$ cat src/rtl/bias_act_stage.sv
// rtl/bias_act_stage.sv - bias add with saturation and hard activation on a captured dot_prod result vector
// One element per cycle through a 2-stage pipeline; the full vector is held for the consumer until outAck.
module bias_act_stage #(
    parameter int NROW     = 32,
    parameter int QN       = 6,
    parameter int QM       = 11,
    parameter int ACT_TYPE = 0,
    localparam int BITWIDTH = QN + QM + 1,
    localparam int VEC_W    = BITWIDTH * NROW
) (
    input  logic             clock,
    input  logic             reset,
    input  logic             dataReady,
    input  logic [VEC_W-1:0] dotVec,
    input  logic [VEC_W-1:0] biasVec,
    input  logic             outAck,
    output logic             busy,
    output logic             outValid,
    output logic [VEC_W-1:0] outVec,
    output logic             overrun
);

    localparam int AW = (NROW > 1) ? $clog2(NROW) : 1;
    localparam logic [AW-1:0] LAST = AW'(NROW - 1);

    localparam logic signed [BITWIDTH-1:0] SAT_MAX = {1'b0, {(BITWIDTH-1){1'b1}}};
    localparam logic signed [BITWIDTH-1:0] SAT_MIN = {1'b1, {(BITWIDTH-1){1'b0}}};
    localparam logic signed [BITWIDTH-1:0] ONE     = BITWIDTH'(1 << QM);
    localparam logic signed [BITWIDTH-1:0] NEG_ONE = -ONE;
    localparam logic signed [BITWIDTH:0]   ONE_W   = (BITWIDTH+1)'(1 << QM);
    localparam logic signed [BITWIDTH:0]   HALF_W  = (BITWIDTH+1)'(1 << (QM - 1));

    typedef enum logic [1:0] {IDLE, RUN, DONE} stateType;

    stateType state;
    logic [AW-1:0] idx;
    logic issuing;
    logic s1Valid;
    logic [AW-1:0] s1Idx;
    logic signed [BITWIDTH-1:0] s1Sum;

    logic signed [BITWIDTH-1:0] xMem   [NROW];
    logic signed [BITWIDTH-1:0] bMem   [NROW];
    logic signed [BITWIDTH-1:0] outMem [NROW];

    logic acceptNew;

    function automatic logic signed [BITWIDTH-1:0] satAdd(
        input logic signed [BITWIDTH-1:0] a,
        input logic signed [BITWIDTH-1:0] b
    );
        logic signed [BITWIDTH:0] s;
        s = {a[BITWIDTH-1], a} + {b[BITWIDTH-1], b};
        if (s[BITWIDTH] != s[BITWIDTH-1])
            return s[BITWIDTH] ? SAT_MIN : SAT_MAX;
        return s[BITWIDTH-1:0];
    endfunction

    function automatic logic signed [BITWIDTH-1:0] activate(input logic signed [BITWIDTH-1:0] s);
        logic signed [BITWIDTH:0] t;
        logic signed [BITWIDTH-1:0] y;
        t = '0;
        y = s;
        if (ACT_TYPE == 0) begin
            // arithmetic shift floors toward -inf, which the sigmoid slope relies on
            t = $signed({s[BITWIDTH-1], s}) >>> 2;
            t = t + HALF_W;
            if (t < 0)
                y = '0;
            else if (t > ONE_W)
                y = ONE;
            else
                y = t[BITWIDTH-1:0];
        end else if (ACT_TYPE == 1) begin
            if (s > ONE)
                y = ONE;
            else if (s < NEG_ONE)
                y = NEG_ONE;
            else
                y = s;
        end
        return y;
    endfunction

    assign acceptNew = dataReady && ((state == IDLE) || (state == DONE && outAck));

    always_ff @(posedge clock) begin
        if (acceptNew) begin
            for (int i = 0; i < NROW; i++) begin
                xMem[i] <= dotVec[i*BITWIDTH +: BITWIDTH];
                bMem[i] <= biasVec[i*BITWIDTH +: BITWIDTH];
            end
        end
    end

    always_ff @(posedge clock) begin
        if (reset) begin
            state    <= IDLE;
            idx      <= '0;
            issuing  <= 1'b0;
            s1Valid  <= 1'b0;
            s1Idx    <= '0;
            s1Sum    <= '0;
            busy     <= 1'b0;
            outValid <= 1'b0;
            overrun  <= 1'b0;
            for (int i = 0; i < NROW; i++)
                outMem[i] <= '0;
        end else begin
            overrun <= 1'b0;
            s1Valid <= 1'b0;

            if (state == RUN && issuing) begin
                s1Valid <= 1'b1;
                s1Idx   <= idx;
                s1Sum   <= satAdd(xMem[idx], bMem[idx]);
                idx     <= idx + AW'(1);
                if (idx == LAST)
                    issuing <= 1'b0;
            end

            // last slot write and outValid land on the same edge
            if (s1Valid) begin
                outMem[s1Idx] <= activate(s1Sum);
                if (s1Idx == LAST) begin
                    outValid <= 1'b1;
                    state    <= DONE;
                end
            end

            case (state)
                IDLE: begin
                    if (dataReady) begin
                        idx     <= '0;
                        issuing <= 1'b1;
                        busy    <= 1'b1;
                        state   <= RUN;
                    end
                end
                RUN: begin
                    if (dataReady)
                        overrun <= 1'b1;
                end
                DONE: begin
                    if (outAck) begin
                        outValid <= 1'b0;
                        if (dataReady) begin
                            idx     <= '0;
                            issuing <= 1'b1;
                            state   <= RUN;
                        end else begin
                            busy  <= 1'b0;
                            state <= IDLE;
                        end
                    end else if (dataReady) begin
                        overrun <= 1'b1;
                    end
                end
                default: state <= IDLE;
            endcase
        end
    end

    for (genvar g = 0; g < NROW; g++) begin : g_pack
        assign outVec[g*BITWIDTH +: BITWIDTH] = outMem[g];
    end

endmodule
$ cat config.mk
export PLATFORM = ihp-sg13g2
export DESIGN_NAME = bias_act_stage
export DESIGN_NICKNAME = d
export VERILOG_FILES = /design/src/rtl/bias_act_stage.sv
export SDC_FILE = /design/constraint.sdc
export NUM_CORES = 2
export LEC_CHECK = 0
export BUFFER_PORTS_ARGS = -buffer_cell sg13g2_buf_2
export CAP_MARGIN = 10
export CORE_MARGIN = 20
export CORE_UTILIZATION = 35
export CTS_CLUSTER_DIAMETER = 200
export DETAILED_ROUTE_END_ITERATION = 7
export PLACE_DENSITY = 0.62
export SETUP_SLACK_MARGIN = 0.3
export SLEW_MARGIN = 0
export SYNTH_ARGS = -nofsm -noshare
export SYNTH_HDL_FRONTEND = slang
export SYNTH_SLANG_ARGS = --single-unit
$ cat constraint.sdc
create_clock -name clock -period 2.4 [get_ports clock]
set_input_delay 0.48 -clock clock [delete_from_list [all_inputs] [get_ports clock]]
set_output_delay 0.48 -clock clock [all_outputs]
set_load 0.05 [all_outputs]
==> metrics <==
status finished with violations; failing checks fanout limit, setup timing; IO Count 1735; grt ovf 0; Lkg Pwr 13700 nW; wl on Metal2 209 mm; sequential-to-total area share from yosys stat 0.583; Setup crit end kind flip-flop; total chip power 0.0704 W; Final Cycle Share 1.18; share of layout cells above drive strength 1 0.234; PD cells 404 nW/um^2; cell count after synthesis about 5.4k; Cell Area, Synth 132000 sq um; VDD IR max 0.0185 V; clock latency on the worst-skew pair roughly 460 ps; top cells by area, synth dfrbpq_1 (58%), mux2_1 (19%), mux4_1 (5.1%); Synth Register Bits 1569; core area ~370000 sq um; Metal4 wire len 8.57 mm; global placement routability congestion 0.657; num rows 161; DRC Markers 0; area of the die 428000 sq um; worst-path fanout max 8; area leader, netlist dfrbpq_1; initial antenna violation count 22; Fin. Hold Viols 0; CP Data Required Time 2710 ps; root buffer cell buf_16; Yosys top cell area share 0.583; most frequent cells in the layout buf_2 (1700), tiehi (1569), dfrbpq_1 (1566); Worst EP arrival approximately 3100 ps; clock slew seen by the registers of the worst setup and hold paths 30 ps; vias in the first global route 56.2k; Avg Inst Size Synth 24.2 sq um; Synth Warn # 1; Place WS -798 ps; Routed WL ~420 mm; Metal3 WL post-DR 199 mm; drt initial violations 3160; Detailed Routing Iterations Pass 1 5; wire per inst around 45 um; Placed Instance Area 162000 sq um; worst slew pin tran between 500 and 600 ps; Yosys cell types 37; clock period minus worst slack ~2800 ps; largest net degree at the start of global routing 17; RSZ-0062 raised after global routing true; via count 52.7k; nets about 10k; Clock Skew 17.9 ps; ys flop type dfrbpq_1; dpl hpwl 355 mm; total track usage 0.120; startpoint types flip-flop; first-pass GRT wire length ~550 mm; post-route design area about 170000 sq um; max_slew headroom 0.788; input/output buffers 1542; post-route ant nets 0; clock buffer depth 4; worst setup margin -428 ps; CTS Buf Count 246; CTS H-tree lvls 5; Slew Viols, Final 0; Die W approximately 650 um; post-layout util 0.466; max-fanout violation count 1; worst hold path type input pin to flip-flop; Highest Clock Rate 0.354 GHz; most common cell after layout, fill and taps aside buf_2; Area Overhead vs Synth 32.1%; Initial Utilization 0.353; Critical Setup Path Class flip-flop to flip-flop; Max-cap violations 0; final setup violating endpoints 16; TritonCTS clock tree done; post-cts hold buffer count 0; Die H between 600 and 700 um; vias per cell 5.65; CTS sink cnt approximately 1.6k; tap cell count 0
-- synthesized netlist by cell type, types with 21 or more instances --
cell,n
dfrbpq_1,1569
mux2_1,1401
buf_1,570
o21ai_1,468
nand3b_1,383
nor2_1,224
mux4_1,178
nand2_1,90
buf_4,50
nor4_1,47
buf_8,44
nand3_1,40
a21oi_1,35
a22oi_1,35
and2_1,32
inv_1,30
or4_1,27
nor2b_1,26
a221oi_1,24
nor3_1,23
buf_2,22
nand2b_1,21
-- report_power, final --
| group | internal [W] | switching, W |
|---|---|---|
| Clock | 0.0152 | 0.00823 |
| Combinational | 0.00378 | 0.00326 |
| Sequential | 0.0386 | 0.00124 |
-- state kept, by name (all words and copies together), names as in the netlist, 2 cells and up --
name and flops:
bMem 576, outMem 384, state 2, s1Idx 5, xMem 576, idx 5
s1Sum 16
-- path summary, 6_finish.rpt --
check                                   start                           to  slack (ps)  depth (start not counted)
hold / removal                         outAck          outValid$_SDFF_PP0_         200                          2
hold reg to reg   outMem[12][8]$_SDFFCE_PN0P_  outMem[12][8]$_SDFFCE_PN0P_         290                          2
setup / recovery            idx[0]$_SDFF_PP0_        s1Sum[9]$_SDFFE_PP0P_        -430                         24
setup reg to reg            idx[0]$_SDFF_PP0_        s1Sum[9]$_SDFFE_PP0P_        -430                         24
-- metrics by stage --
step           setup TNS [ps]  instances  hold slack, ps
2_1_floorplan               0       7206             291
3_3_place_gp           -11200       9016             282
3_5_place_dp           -11900       9017             285
4_1_cts                 -6330       9319            74.1
5_1_grt                 -9400       9327            88.3
6_report                -5400       9328             196
-- timing repair --
| item | CTS | global route |
|---|---|---|
| setup endpoints to repair | 16 | 16 |
| setup buffers | 48 | 7 |
| pin swaps | 53 | 30 |
| cloned | 0 | 0 |
| resized for setup | 73 | 17 |
-- per-layer routing --
metal / up-vias / GRT usage / part of all wire
Metal2: 24800 / 0.273 / 0.50
Metal3: 976 / 0.208 / 0.48
Metal5: - / 0.000377 / 0.0014
Metal1: 26900 / - / -
Metal4: 30 / 0.00229 / 0.021
-- cell type report --
class | instances | area (sq um)
sequential | 1569 | 76900
multi-input combinational | 3142 | 48100
clock buffer | 251 | 11400
inverter | 31 | 172
antenna | 2 | 10.9
tie | 1761 | 12800
clock inverter | 3 | 23.6
fill | 20900 | 199000
timing repair buffer | 2569 | 24800
-- worst max-delay path: stages (launching register included) --
cell,delay (ps)
dfrbpq_2,210
buf_16,100
buf_16,80
buf_1,90
buf_8,110
mux4_1,240
a22oi_1,230
and4_2,280
xor2_1,150
buf_1,90
buf_1,60
buf_1,70
buf_1,60
buf_1,80
buf_1,80
buf_1,70
buf_1,60
buf_1,60
buf_1,60
buf_1,60
buf_1,60
buf_1,70
xnor2_1,100
or2_1,130
a221oi_1,110
-- cells by family (layout without fill, tap and decap cells) --
| logic type | count (synthesis) | in the layout | synth area share |
|---|---|---|---|
| compound gates | 572 | 572 | 0.0411 |
| buf+inv | 734 | 2854 | 0.0534 |
| mux | 1579 | 1579 | 0.244 |
| simple gates | 963 | 963 | 0.0754 |
| other cells | 2 | 1763 | 0.000110 |
| flops | 1569 | 1569 | 0.583 |
| xor+xnor | 28 | 28 | 0.00308 |
(Power assumes the default switching activity.)
